## src/rtl/mem_wb_stage_if.sv

```systemverilog
// EX/MEM inputs and MEM/WB outputs of the memory-access stage.
// The master drives the EX/MEM bundle and the stall/flush controls; the slave is the stage itself.
interface mem_wb_stage_if;
  logic [31:0] i_result;
  logic [31:0] i_store_data;
  logic [4:0]  i_write_reg;
  logic [1:0]  i_M_control;
  logic [1:0]  i_WB_control;
  logic        i_stall;
  logic        i_flush;
  logic [4:0]  o_write_reg;
  logic [31:0] o_write_data;
  logic [31:0] o_result;
  logic [1:0]  o_WB_control;
  logic [31:0] o_fwd_data;
  logic        o_misaligned;
  logic [7:0]  o_err_count;

  modport master (
    output i_result, i_store_data, i_write_reg, i_M_control, i_WB_control, i_stall, i_flush,
    input  o_write_reg, o_write_data, o_result, o_WB_control, o_fwd_data, o_misaligned, o_err_count
  );

  modport slave (
    input  i_result, i_store_data, i_write_reg, i_M_control, i_WB_control, i_stall, i_flush,
    output o_write_reg, o_write_data, o_result, o_WB_control, o_fwd_data, o_misaligned, o_err_count
  );
endinterface

```

## src/rtl/mem_wb_stage.sv

```systemverilog
// MEM stage with the MEM/WB register over a word-addressed data memory; 1-cycle latency,
// forwarding value is combinational. Stall holds the register, flush bubbles it; both block stores.
module mem_wb_stage #(
  parameter int ADDR_W = 6
) (
  input logic          i_clk,
  input logic          i_rst_n,
  mem_wb_stage_if.slave bus
);
  localparam int DEPTH = 1 << ADDR_W;

  logic [31:0]       mem [DEPTH];
  logic [ADDR_W-1:0] idx;
  logic              mem_read;
  logic              mem_write;
  logic              mis;
  logic              accept;
  logic              mem_we;
  logic [31:0]       rd_data;

  logic [4:0]  write_reg_q;
  logic [31:0] write_data_q;
  logic [31:0] result_q;
  logic [1:0]  wb_control_q;
  logic        misaligned_q;
  logic [7:0]  err_count_q;

  // Upper address bits are dropped, so out-of-range addresses wrap into the array.
  assign idx       = bus.i_result[ADDR_W+1:2];
  assign mem_read  = bus.i_M_control[1];
  assign mem_write = bus.i_M_control[0];
  assign mis       = (mem_read | mem_write) & (bus.i_result[1:0] != 2'b00);
  assign accept    = ~bus.i_stall & ~bus.i_flush;
  assign mem_we    = mem_write & ~mis & accept;
  assign rd_data   = (mem_read & ~mis) ? mem[idx] : 32'd0;

  assign bus.o_fwd_data = mem_read ? rd_data : bus.i_result;

  always_ff @(posedge i_clk or negedge i_rst_n) begin
    if (!i_rst_n) begin
      for (int i = 0; i < DEPTH; i++) mem[i] <= 32'd0;
    end else if (mem_we) begin
      mem[idx] <= bus.i_store_data;
    end
  end

  always_ff @(posedge i_clk or negedge i_rst_n) begin
    if (!i_rst_n) begin
      write_reg_q  <= 5'd0;
      write_data_q <= 32'd0;
      result_q     <= 32'd0;
      wb_control_q <= 2'b00;
    end else if (bus.i_flush) begin
      write_reg_q  <= 5'd0;
      write_data_q <= 32'd0;
      result_q     <= 32'd0;
      wb_control_q <= 2'b00;
    end else if (!bus.i_stall) begin
      write_reg_q  <= bus.i_write_reg;
      write_data_q <= rd_data;
      result_q     <= bus.i_result;
      // A misaligned access must never reach the register file.
      wb_control_q <= {bus.i_WB_control[1], bus.i_WB_control[0] & ~mis};
    end
  end

  always_ff @(posedge i_clk or negedge i_rst_n) begin
    if (!i_rst_n) begin
      misaligned_q <= 1'b0;
      err_count_q  <= 8'd0;
    end else begin
      misaligned_q <= mis & accept;
      if (mis && accept && err_count_q != 8'hFF) err_count_q <= err_count_q + 8'd1;
    end
  end

  assign bus.o_write_reg  = write_reg_q;
  assign bus.o_write_data = write_data_q;
  assign bus.o_result     = result_q;
  assign bus.o_WB_control = wb_control_q;
  assign bus.o_misaligned = misaligned_q;
  assign bus.o_err_count  = err_count_q;
endmodule

```

## src/flat_wrapper.sv

```systemverilog
// flat-port wrapper written by rule: the top's interface ports become plain ports
module mem_wb_stage_flat 
#(
  parameter int ADDR_W = 6
)
  (i_clk, i_rst_n, bus_i_result, bus_i_store_data, bus_i_write_reg, bus_i_M_control, bus_i_WB_control, bus_i_stall, bus_i_flush, bus_o_write_reg, bus_o_write_data, bus_o_result, bus_o_WB_control, bus_o_fwd_data, bus_o_misaligned, bus_o_err_count);
  mem_wb_stage_if bus_i ();
  input logic i_clk;
  input logic i_rst_n;
  input wire logic [$bits(bus_i.i_result)-1:0] bus_i_result;
  input wire logic [$bits(bus_i.i_store_data)-1:0] bus_i_store_data;
  input wire logic [$bits(bus_i.i_write_reg)-1:0] bus_i_write_reg;
  input wire logic [$bits(bus_i.i_M_control)-1:0] bus_i_M_control;
  input wire logic [$bits(bus_i.i_WB_control)-1:0] bus_i_WB_control;
  input wire logic [$bits(bus_i.i_stall)-1:0] bus_i_stall;
  input wire logic [$bits(bus_i.i_flush)-1:0] bus_i_flush;
  output wire logic [$bits(bus_i.o_write_reg)-1:0] bus_o_write_reg;
  output wire logic [$bits(bus_i.o_write_data)-1:0] bus_o_write_data;
  output wire logic [$bits(bus_i.o_result)-1:0] bus_o_result;
  output wire logic [$bits(bus_i.o_WB_control)-1:0] bus_o_WB_control;
  output wire logic [$bits(bus_i.o_fwd_data)-1:0] bus_o_fwd_data;
  output wire logic [$bits(bus_i.o_misaligned)-1:0] bus_o_misaligned;
  output wire logic [$bits(bus_i.o_err_count)-1:0] bus_o_err_count;
  assign bus_i.i_result = bus_i_result;
  assign bus_i.i_store_data = bus_i_store_data;
  assign bus_i.i_write_reg = bus_i_write_reg;
  assign bus_i.i_M_control = bus_i_M_control;
  assign bus_i.i_WB_control = bus_i_WB_control;
  assign bus_i.i_stall = bus_i_stall;
  assign bus_i.i_flush = bus_i_flush;
  assign bus_o_write_reg = bus_i.o_write_reg;
  assign bus_o_write_data = bus_i.o_write_data;
  assign bus_o_result = bus_i.o_result;
  assign bus_o_WB_control = bus_i.o_WB_control;
  assign bus_o_fwd_data = bus_i.o_fwd_data;
  assign bus_o_misaligned = bus_i.o_misaligned;
  assign bus_o_err_count = bus_i.o_err_count;
  mem_wb_stage #(.ADDR_W(ADDR_W)) u_core (.i_clk(i_clk), .i_rst_n(i_rst_n), .bus(bus_i));
endmodule
```

## config.mk

```make
export PLATFORM = asap7
export DESIGN_NAME = mem_wb_stage_flat
export DESIGN_NICKNAME = d
export VERILOG_FILES = /design/src/rtl/mem_wb_stage_if.sv /design/src/rtl/mem_wb_stage.sv /design/src/flat_wrapper.sv
export SDC_FILE = /design/constraint.sdc
export NUM_CORES = 2
export LEC_CHECK = 0
export BUFFER_PORTS_ARGS = -buffer_cell BUFx2_ASAP7_75t_R
export CORE_UTILIZATION = 45
export CORNER = WC
export DETAILED_ROUTE_END_ITERATION = 8
export HOLD_SLACK_MARGIN = 8.0
export PLACE_DENSITY = 0.65
export SYNTH_ARGS = -nofsm -noshare
export SYNTH_HDL_FRONTEND = slang
export SYNTH_SLANG_ARGS = --single-unit
export TNS_END_PERCENT = 20
```

## constraint.sdc

```tcl
# times in ps, capacitances in fF
create_clock -name i_clk -period 555 [get_ports i_clk]
set_clock_uncertainty 10 [all_clocks]
set_input_delay 27.75 -clock i_clk [delete_from_list [all_inputs] [get_ports i_clk]]
set_output_delay 27.75 -clock i_clk [all_outputs]
set_load 1 [all_outputs]
```

## asap7_excerpts/config.mk

```make
# From asap7/config.mk (excerpt)
# The design's config.mk overrides what is set with ?=.
export DONT_USE_CELLS          = *x1p*_ASAP7* *xp*_ASAP7*
export DONT_USE_CELLS          += SDF* ICG*
export IO_PLACER_H             ?= M4
export IO_PLACER_V             ?= M5
export PLACE_DENSITY ?= 0.60
export MIN_ROUTING_LAYER       ?= M2
export MIN_CLK_ROUTING_LAYER   ?= M4
export MAX_ROUTING_LAYER       ?= M7
```

## asap7_excerpts/tech.lef

```lef
# From asap7/lef/asap7_tech_1x_201209.lef (excerpt)
LAYER M1
  TYPE ROUTING ;
  DIRECTION VERTICAL ;
  PITCH 0.036 ;
  WIDTH 0.018 ;
END M1
LAYER M2
  TYPE ROUTING ;
  DIRECTION HORIZONTAL ;
  WIDTH 0.018 ;
  PITCH 0.045 0.036 ;
END M2
LAYER M3
  TYPE ROUTING ;
  DIRECTION VERTICAL ;
  PITCH 0.036 ;
  WIDTH 0.018 ;
END M3
LAYER M4
  TYPE ROUTING ;
  DIRECTION HORIZONTAL ;
  PITCH 0.048 ;
  WIDTH 0.024 ;
END M4
LAYER M5
  TYPE ROUTING ;
  DIRECTION VERTICAL ;
  PITCH 0.048 ;
  WIDTH 0.024 ;
END M5
LAYER M6
  TYPE ROUTING ;
  DIRECTION HORIZONTAL ;
  PITCH 0.064 ;
  WIDTH 0.032 ;
END M6
LAYER M7
  TYPE ROUTING ;
  DIRECTION VERTICAL ;
  PITCH 0.064 ;
  WIDTH 0.032 ;
  TYPE ROUTING ;
  DIRECTION VERTICAL ;
END M7
# From asap7/lef/asap7sc7p5t_28_R_1x_220121a.lef (excerpt)
SITE asap7sc7p5t
  CLASS CORE ;
  SIZE 0.054 BY 0.270 ;
END asap7sc7p5t
```

## asap7_excerpts/setRC.tcl

```tcl
# From asap7/setRC.tcl (excerpt)
# kohm/um and fF/um, for estimates until the routed wires are extracted.
set_layer_rc -layer M2 -resistance 4.62311E-02 -capacitance 1.84542E-01
set_layer_rc -layer M3 -resistance 3.63251E-02 -capacitance 1.53955E-01
set_layer_rc -layer M4 -resistance 2.03083E-02 -capacitance 1.89434E-01
set_layer_rc -layer M5 -resistance 1.93005E-02 -capacitance 1.71593E-01
set_layer_rc -layer M6 -resistance 1.18619E-02 -capacitance 1.76146E-01
set_layer_rc -layer M7 -resistance 1.25311E-02 -capacitance 1.47030E-01
set_wire_rc -signal -resistance 3.23151E-02 -capacitance 1.73323E-01
set_wire_rc -clock -resistance 5.13971E-02 -capacitance 1.44549E-01
```

## asap7_excerpts/cells.lib

```liberty
/* Parts of the Liberty data used for synthesis and timing (excerpt, values as in the source).
   Cells: for some kinds of gate, the type with the most total area after synthesis. It also covers
   part of the worst setup path after layout. Some of that path's arcs have their delay table, with
   only the index points near the path's slews and loads. Where several tables fit an arc's edges,
   the slowest sets its delay; tables that set no delay on this path are left out. Units and nominal
   conditions, the same in each file, are given once. Other cells, attributes and tables are
   omitted. */
/* asap7/lib/NLDM/asap7sc7p5t_AO_RVT_SS_nldm_211120.lib.gz */
library (asap7sc7p5t_AO_RVT_SS_nldm_211120) {
  delay_model : table_lookup;
  capacitive_load_unit (1,ff);
  leakage_power_unit : "1pW";
  time_unit : "1ps";
  voltage_unit : "1V";
  input_threshold_pct_fall : 50;
  input_threshold_pct_rise : 50;
  nom_temperature : 100;
  nom_voltage : 0.63;
  output_threshold_pct_fall : 50;
  output_threshold_pct_rise : 50;
  slew_lower_threshold_pct_fall : 10;
  slew_lower_threshold_pct_rise : 10;
  slew_upper_threshold_pct_fall : 90;
  slew_upper_threshold_pct_rise : 90;
  operating_conditions (PVT_0P63V_100C) {
    process : 1;
    temperature : 100;
    voltage : 0.63;
  }
  lu_table_template (delay_template_7x7_x1) {
    variable_1 : input_net_transition;
    variable_2 : total_output_net_capacitance;
  }
  cell (AO21x1_ASAP7_75t_R) {
    area : 0.08748;
    leakage_power () {
      value : 1595.57;
    }
    pin (Y) {
      direction : output;
      function : "(A1 * A2) + (B)";
    }
    pin (A1) {
      direction : input;
      capacitance : 0.514506;
      rise_capacitance : 0.514506;
      fall_capacitance : 0.50706;
    }
    pin (A2) {
      direction : input;
      capacitance : 0.528252;
      rise_capacitance : 0.528014;
      fall_capacitance : 0.528252;
    }
    pin (B) {
      direction : input;
      capacitance : 0.529141;
      rise_capacitance : 0.525341;
      fall_capacitance : 0.529141;
    }
  }
  cell (AO222x2_ASAP7_75t_R) {
    area : 0.17496;
    pin (Y) {
      direction : output;
      function : "(A1 * A2) + (B1 * B2) + (C1 * C2)";
      timing () {
        related_pin : "B1";
        timing_sense : positive_unate;
        timing_type : combinational;
        when : "(A1 * !A2 * B2 * C1 * !C2)";
        cell_fall (delay_template_7x7_x1) {
          index_1 ("10, 20, 40, 80");
          index_2 ("1.44, 2.88");
          values ( \
            "64.39, 71.258", \
            "66.5116, 73.3676", \
            "70.7026, 77.565", \
            "79.7274, 86.5711" \
          );
        }
      }
    }
    pin (A1) {
      direction : input;
      capacitance : 0.505873;
      rise_capacitance : 0.501948;
      fall_capacitance : 0.505873;
    }
    pin (A2) {
      direction : input;
      capacitance : 0.476042;
      rise_capacitance : 0.476042;
      fall_capacitance : 0.475;
    }
    pin (B1) {
      direction : input;
      capacitance : 0.502801;
      rise_capacitance : 0.49837;
      fall_capacitance : 0.502801;
    }
    pin (B2) {
      direction : input;
      capacitance : 0.460242;
      rise_capacitance : 0.460242;
      fall_capacitance : 0.458465;
    }
    pin (C1) {
      direction : input;
      capacitance : 0.547447;
      rise_capacitance : 0.547447;
      fall_capacitance : 0.546457;
    }
    pin (C2) {
      direction : input;
      capacitance : 0.504078;
      rise_capacitance : 0.504078;
      fall_capacitance : 0.498613;
    }
  }
  cell (AO22x1_ASAP7_75t_R) {
    area : 0.13122;
    pin (Y) {
      direction : output;
      function : "(A1 * A2) + (B1 * B2)";
      timing () {
        related_pin : "A2";
        timing_sense : positive_unate;
        timing_type : combinational;
        when : "(A1 * !B1 * B2)";
        cell_fall (delay_template_7x7_x1) {
          index_1 ("10, 20, 40");
          index_2 ("1.44, 2.88, 5.76");
          values ( \
            "43.5684, 51.9828, 66.8857", \
            "45.9847, 54.4012, 69.3013", \
            "50.7434, 59.1676, 74.0754" \
          );
        }
      }
    }
    pin (A1) {
      direction : input;
      capacitance : 0.347415;
      rise_capacitance : 0.347415;
      fall_capacitance : 0.346017;
    }
    pin (A2) {
      direction : input;
      capacitance : 0.380679;
      rise_capacitance : 0.378304;
      fall_capacitance : 0.380679;
    }
    pin (B1) {
      direction : input;
      capacitance : 0.36981;
      rise_capacitance : 0.36981;
      fall_capacitance : 0.365026;
    }
    pin (B2) {
      direction : input;
      capacitance : 0.395381;
      rise_capacitance : 0.395381;
      fall_capacitance : 0.395198;
    }
  }
}
/* asap7/lib/NLDM/asap7sc7p5t_INVBUF_RVT_SS_nldm_220122.lib.gz */
library (asap7sc7p5t_INVBUF_RVT_SS_nldm_211120) {
  lu_table_template (delay_template_7x7_x1) {
    variable_1 : input_net_transition;
    variable_2 : total_output_net_capacitance;
  }
  cell (BUFx6f_ASAP7_75t_R) {
    area : 0.1458;
    pin (Y) {
      direction : output;
      function : "A";
      timing () {
        related_pin : "A";
        timing_sense : positive_unate;
        timing_type : combinational;
        cell_fall (delay_template_7x7_x1) {
          index_1 ("20, 40, 80");
          index_2 ("5.76, 11.52");
          values ( \
            "32.1925, 37.8381", \
            "39.0962, 44.7122", \
            "49.4843, 55.4354" \
          );
        }
      }
    }
    pin (A) {
      direction : input;
      capacitance : 1.11924;
      rise_capacitance : 1.11924;
      fall_capacitance : 1.11802;
    }
  }
}
/* asap7/lib/NLDM/asap7sc7p5t_OA_RVT_SS_nldm_211120.lib.gz */
library (asap7sc7p5t_OA_RVT_SS_nldm_211120) {
  lu_table_template (delay_template_7x7_x1) {
    variable_1 : input_net_transition;
    variable_2 : total_output_net_capacitance;
  }
  cell (OAI21x1_ASAP7_75t_R) {
    area : 0.11664;
    pin (Y) {
      direction : output;
      function : "(!A1 * !A2) + (!B)";
      timing () {
        related_pin : "B";
        timing_sense : negative_unate;
        timing_type : combinational;
        when : "(!A1 * A2)";
        cell_fall (delay_template_7x7_x1) {
          index_1 ("10, 20");
          index_2 ("0.72, 1.44");
          values ( \
            "12.956, 16.2643", \
            "16.2831, 19.6217" \
          );
        }
      }
    }
    pin (A1) {
      direction : input;
      capacitance : 1.02824;
      rise_capacitance : 1.02824;
      fall_capacitance : 1.01848;
    }
    pin (A2) {
      direction : input;
      capacitance : 0.874367;
      rise_capacitance : 0.874367;
      fall_capacitance : 0.872499;
    }
    pin (B) {
      direction : input;
      capacitance : 1.16756;
      rise_capacitance : 1.16664;
      fall_capacitance : 1.16756;
    }
  }
}
/* asap7/lib/NLDM/asap7sc7p5t_SEQ_RVT_SS_nldm_220123.lib */
library (asap7sc7p5t_SEQ_RVT_SS_nldm_220123) {
  lu_table_template (delay_template_7x7) {
    variable_1 : input_net_transition;
    variable_2 : total_output_net_capacitance;
  }
  cell (DFFASRHQNx1_ASAP7_75t_R) {
    area : 0.37908;
    leakage_power () {
      value : 4004.39;
    }
    pin (QN) {
      direction : output;
      function : "IQN";
      timing () {
        related_pin : "CLK";
        timing_sense : non_unate;
        timing_type : rising_edge;
        cell_rise (delay_template_7x7) {
          index_1 ("10, 20, 40");
          index_2 ("0.72, 1.44");
          values ( \
            "77.2531, 85.3986", \
            "80.9714, 89.1247", \
            "87.9139, 96.0466" \
          );
        }
      }
    }
    pin (CLK) {
      direction : input;
      capacitance : 0.433982;
      rise_capacitance : 0.433982;
      fall_capacitance : 0.433396;
    }
    pin (D) {
      direction : input;
      capacitance : 0.527811;
      rise_capacitance : 0.527811;
      fall_capacitance : 0.521693;
    }
    pin (RESETN) {
      direction : input;
      capacitance : 0.704025;
      rise_capacitance : 0.704025;
      fall_capacitance : 0.701066;
    }
    pin (SETN) {
      direction : input;
      capacitance : 1.02641;
      rise_capacitance : 1.02641;
      fall_capacitance : 1.0259;
    }
    ff (IQN,IQNN) {
      clear : "!SETN";
      clocked_on : "CLK";
      next_state : "!D";
      preset : "!RESETN";
    }
  }
}
/* asap7/lib/NLDM/asap7sc7p5t_SIMPLE_RVT_SS_nldm_211120.lib.gz */
library (asap7sc7p5t_SIMPLE_RVT_SS_nldm_211120) {
  lu_table_template (delay_template_7x7_x1) {
    variable_1 : input_net_transition;
    variable_2 : total_output_net_capacitance;
  }
  cell (NOR2x1_ASAP7_75t_R) {
    area : 0.08748;
    leakage_power () {
      value : 1352.53;
    }
    pin (Y) {
      direction : output;
      function : "(!A * !B)";
    }
    pin (A) {
      direction : input;
      capacitance : 0.940205;
      rise_capacitance : 0.913092;
      fall_capacitance : 0.940205;
    }
    pin (B) {
      direction : input;
      capacitance : 0.955654;
      rise_capacitance : 0.955654;
      fall_capacitance : 0.953931;
    }
  }
  cell (OR4x1_ASAP7_75t_R) {
    area : 0.10206;
    pin (Y) {
      direction : output;
      function : "(A) + (B) + (C) + (D)";
      timing () {
        related_pin : "B";
        timing_sense : positive_unate;
        timing_type : combinational;
        cell_fall (delay_template_7x7_x1) {
          index_1 ("20, 40");
          index_2 ("1.44, 2.88");
          values ( \
            "62.5703, 72.6589", \
            "66.5584, 76.6712" \
          );
        }
      }
    }
    pin (A) {
      direction : input;
      capacitance : 0.553988;
      rise_capacitance : 0.553988;
      fall_capacitance : 0.55117;
    }
    pin (B) {
      direction : input;
      capacitance : 0.50988;
      rise_capacitance : 0.503481;
      fall_capacitance : 0.50988;
    }
    pin (C) {
      direction : input;
      capacitance : 0.505853;
      rise_capacitance : 0.497947;
      fall_capacitance : 0.505853;
    }
    pin (D) {
      direction : input;
      capacitance : 0.524946;
      rise_capacitance : 0.515291;
      fall_capacitance : 0.524946;
    }
  }
}
```

* After elaboration in Yosys (flattened, before gate mapping)
Index checks and enable logic that the tools add are counted.
** Storage, ports and cells
- Register bits after elaboration :: 2128
- Output and inout port bits :: 112
- Input bits :: 77
- Word-level logic and storage cells :: 107
** Operators by class
- Add/sub/neg operators :: 1
- Bitwise logic cells :: 12
- Multiplexer cells :: 16
- Reduce and logical (&&, ||, !) cells :: 4
- $lt $le $gt $ge :: 2
- Equality and inequality tests :: 2
** Operator list (number)
- bitwise mux 2048 bit :: 1
- 2-to-1 mux 32 bit :: 9
- binary-select mux 32 bit (select 6 bit) :: 1
- demux 32 bit (select 6 bit) :: 1
- 2-to-1 mux 5 bit :: 2
- adder 8 x 1 -> 8 bit (second input constant) :: 1
- inequality test 8 bit (second input constant) :: 1
- bitwise AND 1 bit :: 7
- >= comparator 7 bit (second input constant) :: 1
- < comparator 7 x 1 -> 1 bit (second input constant) :: 1
- inverter 6 -> 7 bit :: 1
- 2-to-1 mux 2 bit :: 2
- logical AND 1 bit :: 3
- inverter 1 bit :: 3
- inequality test 2 x 1 -> 1 bit (second input constant) :: 1
- nonzero test 2 bit :: 1
- OR 1 bit :: 1

* Depth between registers and ports, before layout
- Depth in word-level cells :: 7
- Mapped depth :: 12
- Mapped depth without buffers :: 7

* Worst setup path after synthesis
OpenSTA, ideal clock, no wires.
- Path kind :: in2reg
- Start point :: input port bus_i_result[3]
- End point :: register u_core.write_data_q[27], in the netlist u_core.bus.o_write_data[27]
- Buffers on the path :: 4
- Library setup time :: 40.7 ps
- Cell stages on the path :: 10
- Arrival :: 423.2 ps
- Data required time :: 504.3 ps
- Setup slack :: 81.1 ps
- Path through :: BUFx6f -> BUFx6f -> BUFx4f -> BUFx2 -> OR3x1 -> OA211x2 -> OA22x2 -> OA222x2 -> OA211x2 -> OAI22x1
** On the way
- Cells in the longest elaborated chain, start to end :: 7
** Ends and longest elaborated chain
- start: declaration :: line flat_wrapper.sv:10 : input wire logic [$bits(bus_i.i_result)-1:0] bus_i_result;
- inverter 6 -> 7 bit (implied by the code) :: line mem_wb_stage.sv:35 : assign rd_data = (mem_read & ~mis) ? mem[idx] : 32'd0;
- binary-select mux 32 bit (select 6 bit) :: line mem_wb_stage.sv:35
- 2-to-1 mux 32 bit (implied by the code) (2 in series) :: line mem_wb_stage.sv:35
- 2-to-1 mux 32 bit :: line mem_wb_stage.sv:35
- 2-to-1 mux 32 bit :: line mem_wb_stage.sv:58 : end else if (!bus.i_stall) begin
- 2-to-1 mux 32 bit :: line mem_wb_stage.sv:53 : end else if (bus.i_flush) begin
- end signal: assignment :: line mem_wb_stage.sv:60 : write_data_q <= rd_data;
- end: declaration :: line mem_wb_stage.sv:22 : logic [31:0] write_data_q;
No other way between the ends. The select of a mux whose other input is x is not followed.
A chain may end at the register's enable or synchronous reset.

* Worst setup path after layout
- Start point :: register u_core.mem[1745] (netlist bit)
- End point :: output port bus_o_fwd_data[17]
** On the way
- Cells in the longest elaborated chain, start to end :: 5
** Ends and longest elaborated chain
- start: declaration :: line mem_wb_stage.sv:12 : logic [31:0] mem [DEPTH];
- start signal: indexed assignment :: line mem_wb_stage.sv:43 : mem[idx] <= bus.i_store_data;
- binary-select mux 32 bit (select 6 bit) :: line mem_wb_stage.sv:35
- 2-to-1 mux 32 bit (implied by the code) (2 in series) :: line mem_wb_stage.sv:35
- 2-to-1 mux 32 bit :: line mem_wb_stage.sv:35
- 2-to-1 mux 32 bit :: line mem_wb_stage.sv:37 : assign bus.o_fwd_data = mem_read ? rd_data : bus.i_result;
- end: declaration :: line flat_wrapper.sv:21 : output wire logic [$bits(bus_i.o_fwd_data)-1:0] bus_o_fwd_data;
No other way between the ends. The select of a mux whose other input is x is not followed.

* The excerpt's cells in the synthesized netlist
** Cells by type
- DFFASRHQNx1 :: number 2128, total area 806.682 um^2
- AO21x1 :: number 2269, total area 198.492 um^2
- NOR2x1 :: number 2054, total area 179.684 um^2
- AO22x1 :: number 73, total area 9.579 um^2
- OAI21x1 :: number 48, total area 5.599 um^2
- BUFx6f :: number 29, total area 4.228 um^2
- AO222x2 :: number 22, total area 3.849 um^2
- OR4x1 :: number 18, total area 1.837 um^2
- types not in the excerpt (32) :: number 3691, total area 356.466 um^2
- all cells :: number 10332, total area 1566.417 um^2

* Cell delays on the worst setup path of the routed design
Extracted parasitics: loads include the wires, and delays are computed at the effective capacitance, not at the whole load.
** Start of the path
- Path kind :: reg2out
- Clock arrival at the launching flip-flop :: 173.4 ps
** Arc by arc
- DFFASRHQNx1 :: timing arc CLK to QN, edges rise to rise, input wire delay 0.0 ps, input transition 22.5 ps, fanout 2, output load 1.31 fF, cell delay 88.5 ps
- OR2x2 :: timing arc B to Y, edges rise to rise, input wire delay 0.1 ps, input transition 39.1 ps, fanout 1, output load 1.26 fF, cell delay 36.9 ps
- OAI21x1 :: timing arc B to Y, edges rise to fall, input wire delay 0.1 ps, input transition 16.5 ps, fanout 1, output load 1.07 fF, cell delay 16.7 ps
- AO222x2 :: timing arc B1 to Y, edges fall to fall, input wire delay 0.1 ps, input transition 27.4 ps, fanout 1, output load 0.81 fF, cell delay 65.0 ps
- AO21x1 :: timing arc B to Y, edges fall to fall, input wire delay 0.1 ps, input transition 22.5 ps, fanout 1, output load 2.04 fF, cell delay 43.3 ps
- AO22x1 :: timing arc A2 to Y, edges fall to fall, input wire delay 0.5 ps, input transition 29.1 ps, fanout 1, output load 2.03 fF, cell delay 51.5 ps
- OR4x1 :: timing arc B to Y, edges fall to fall, input wire delay 0.4 ps, input transition 32.4 ps, fanout 1, output load 1.67 fF, cell delay 66.6 ps
- BUFx6f :: timing arc A to Y, edges fall to fall, input wire delay 0.2 ps, input transition 33.5 ps, fanout 2, output load 7.79 fF, cell delay 36.4 ps
- AO22x1 :: timing arc B2 to Y, edges fall to fall, input wire delay 6.9 ps, input transition 31.4 ps, fanout 1, output load 0.70 fF, cell delay 43.7 ps
- BUFx2 :: timing arc A to Y, edges fall to fall, input wire delay 0.1 ps, input transition 19.3 ps, fanout 1, output load 1.35 fF, cell delay 32.4 ps
** At the end point
- Arrival :: 662.9 ps
- Data required time :: 517.2 ps
- Setup slack :: -145.7 ps

==> results.yml <==
outcome:
  status: "complete, but fails checks"
  failed_checks: "setup timing"
final_layout:
  final_nets: 13140
  top_register: "u_core.mem"
  drive_gt1_frac: 0.1955
  antenna_cells: 0
  final_common_cell: "AO21x1"
  synthToLayoutAreaGrowth_pct: 15.67
  fill_cells: 16610
  fin_area_mm2: 0.001812
  final_cell_mix: "AO21x1, DFFASRHQNx1, TIEHIx1"
  largest_register_ffs: 2048
logic_synthesis:
  synth.largest_area_cell: "DFFASRHQNx1"
  ys_async_sr_fraction: 1.000
  ys_top_cells_by_area: "DFFASRHQNx1, AO21x1, NOR2x1"
  synth_top_area_frac: 0.5150
  yosysSeqAreaShare: 0.5150
  synth-seq-cells: 2128
  syn-instance-count: 10330
  synth_cell_types: 40
  synthXorXnorAreaFrac: 0.0005119
  syn_area_per_cell_um2: 0.1516
  synth-simple-area-share: 0.1548
  synth_comb_area_leader: "compound AO/OA/AOI/OAI gates"
  synth_area_mm2: 0.001566
  yosysWarnings: 1
  ys.flop_type: "DFFASRHQNx1"
  yosys.area_share.adder: 0
  synth_compound_area_frac: 0.2527
min_path:
  hold_class: "input pin to flip-flop"
detailed_routing:
  totalWireLength_mm: 48.20
  drt-pass1-iter-count: 5
  detail_route.vias_per_cell: 8.558
  num_vias: 118300
  drc: 0
  drtIter0Drc: 3734
  wire_per_inst_um: 3.488
  ant_nets: 0
sta:
  post-route-period-util: 1.262
  slew_violations: 0
  hold_ws_ps: 30.38
  tightest_slew_ps: 292.5
  hold_viol: 0
  max_slew_margin: 0.08609
  setup_violations: 32
  worst_slack_ps: -145.7
  fin_setup_tns_ps: -3664
  min_period_ps: 700.7
  fmax_mhz: 1427
  grt_setup_unrepaired: "yes"
floorplan:
  io_pins: 189
  start_util: 0.4513
  die_w_um: 61.00
  core_mm2: 0.003471
  fp-row-count: 218
  die_h_um: 61.00
  die-area_mm2: 0.003721
power_and_ir_drop:
  cellPowerDensity_mw_per_mm2: 4259
  pwr-share-seq: 0.430
  vdd_drop_max_v: 0.004215
  pwr-share-clk: 0.432
  net-switching-power_mw: 1.989
  intPower_mw: 5.708
  p_sw_frac: 0.2578
  power_leakage_nw: 19760
  total_power_mw: 7.717
  p_comb_frac: 0.139
run:
  maxCapViolCount: 0
clock_network:
  clock-root-buffer: "BUFx16f"
  htree_num_levels: 3
  cts_tree: "built"
  clkLatencyLatePin_ps: 181
  cts.sinks: 2128
  clockBufferDepth: 4
  cts_buffers: 123
  clkTransAtPathRegs_ps: 23
worst_setup_path:
  critPathCaptureType: "output port"
  path_class: "flip-flop to output port"
  required_ps: 517
  start_kind: "flip-flop"
  critPathMaxFanout: 2
  worst_ep_arrival_time_ps: 663
global_routing:
  overflow: 0
  grt_start_max_net_pins: 81
  grt_pass1_vias: 100500
  grt_pass1_wl_mm: 68.06
  grt_usage: 0.1495
place:
  dp_hpwl_mm: 32.65
  io_buffers: 188
  gp_congestion: 0.6133
  postPlaceCellArea_mm2: 0.001713
  dp_slack_ps: -108.2
[final timing paths]
path | from | to | slack [ps] | depth (start not counted)
max in group asynchronous | i_rst_n | u_core.mem[1779]$_DFFE_PN0P_ | 233 | 8
hold / removal | bus_i_store_data[13] | u_core.mem[1645]$_DFFE_PN0P_ | 30 | 6
setup / recovery | u_core.mem[1745]$_DFFE_PN0P_ | bus_o_fwd_data[17] | -146 | 9
hold reg to reg | u_core.bus.o_write_data[21]$_DFFE_PN0P_ | u_core.bus.o_write_data[21]$_DFFE_PN0P_ | 75 | 1
setup reg to reg | u_core.mem[814]$_DFFE_PN0P_ | u_core.bus.o_write_data[14]$_DFFE_PN0P_ | 57 | 9
min in group asynchronous | i_rst_n | u_core.mem[962]$_DFFE_PN0P_ | 69 | 7
[power groups by stage]
stage / Sequential (mW) / Clock, mW / Combinational (mW)
after floorplan: 3.37 / 0 / 0.705
after global placement: 3.38 / 0 / 0.998
after detailed placement: 3.38 / 0 / 1.00
after CTS: 3.31 / 3.33 / 1.05
after global routing: 3.32 / 3.44 / 1.11
final: 3.31 / 3.33 / 1.07
[stage by stage]
step,utilization,std cells
after floorplan,-,12460
after global placement,0.4935,13180
after detailed placement,0.4935,13180
after CTS,0.5219,13810
after global routing,0.5220,13820
final,0.5220,13820
[area by class of cell]
type,instances,area [µm²],area share
clock buffer,188,64.15,0.03541
clock inverter,34,2.770,0.001529
inverter,691,30.53,0.01685
multi-input combinational,6398,639.9,0.3532
sequential,2128,806.7,0.4452
tap,656,19.13,0.01056
tie,2128,93.08,0.05137
timing repair buffer,1596,155.7,0.08592
[routing by layer]
layer / wire [µm] / track usage / part of all wire
M2: 15450 / 0.3568 / 0.32
M3: 23550 / 0.3073 / 0.49
M4: 8334 / 0.05347 / 0.17
M5: 844 / 0.01677 / 0.018
M6: 20 / 0 / 0.00041
M7: 0 / 0 / 0
[worst max-delay path, cell delays in order (launching register included)]
cell and delay, ps:
DFFASRHQNx1 88, OR2x2 37, OAI21x1 17, AO222x2 65
AO21x1 43, AO22x1 51, OR4x1 67, BUFx6f 36
AO22x1 44, BUFx2 32
[cells in the mapped netlist, types with 47 or more instances]
master          n
AND2x2        351
BUFx3         253
OA222x2        47
NAND2x1        47
AO21x1       2269
OR3x1         131
OR2x2          50
INVx1         688
DFFASRHQNx1  2128
AO22x1         73
AND3x1         70
OA22x2        106
OA211x2        74
OAI21x1        48
AO221x1       431
BUFx2         795
NOR2x1       2054
OAI22x1       434
[repair_timing]
action | CTS | global route
hold buffers | 404 | 0
endpoints found under the hold margin | 3929 | 0
pin swaps | 34 | 10
gates cloned | 0 | 0
endpoints found under the setup margin | 32 | 32
setup buffers | 7 | 8
[cells by family (layout without fill, tap and decap cells)]
family | Yosys count | in the layout
other | 1 | 2128
AND/OR/NAND/NOR | 2758 | 2758
flip-flops | 2128 | 2128
buffers and inverters | 1805 | 2509
XOR/XNOR | 5 | 5
AO/OA/AOI/OAI | 3635 | 3635
Note: power is estimated with default switching activity, not from simulation.
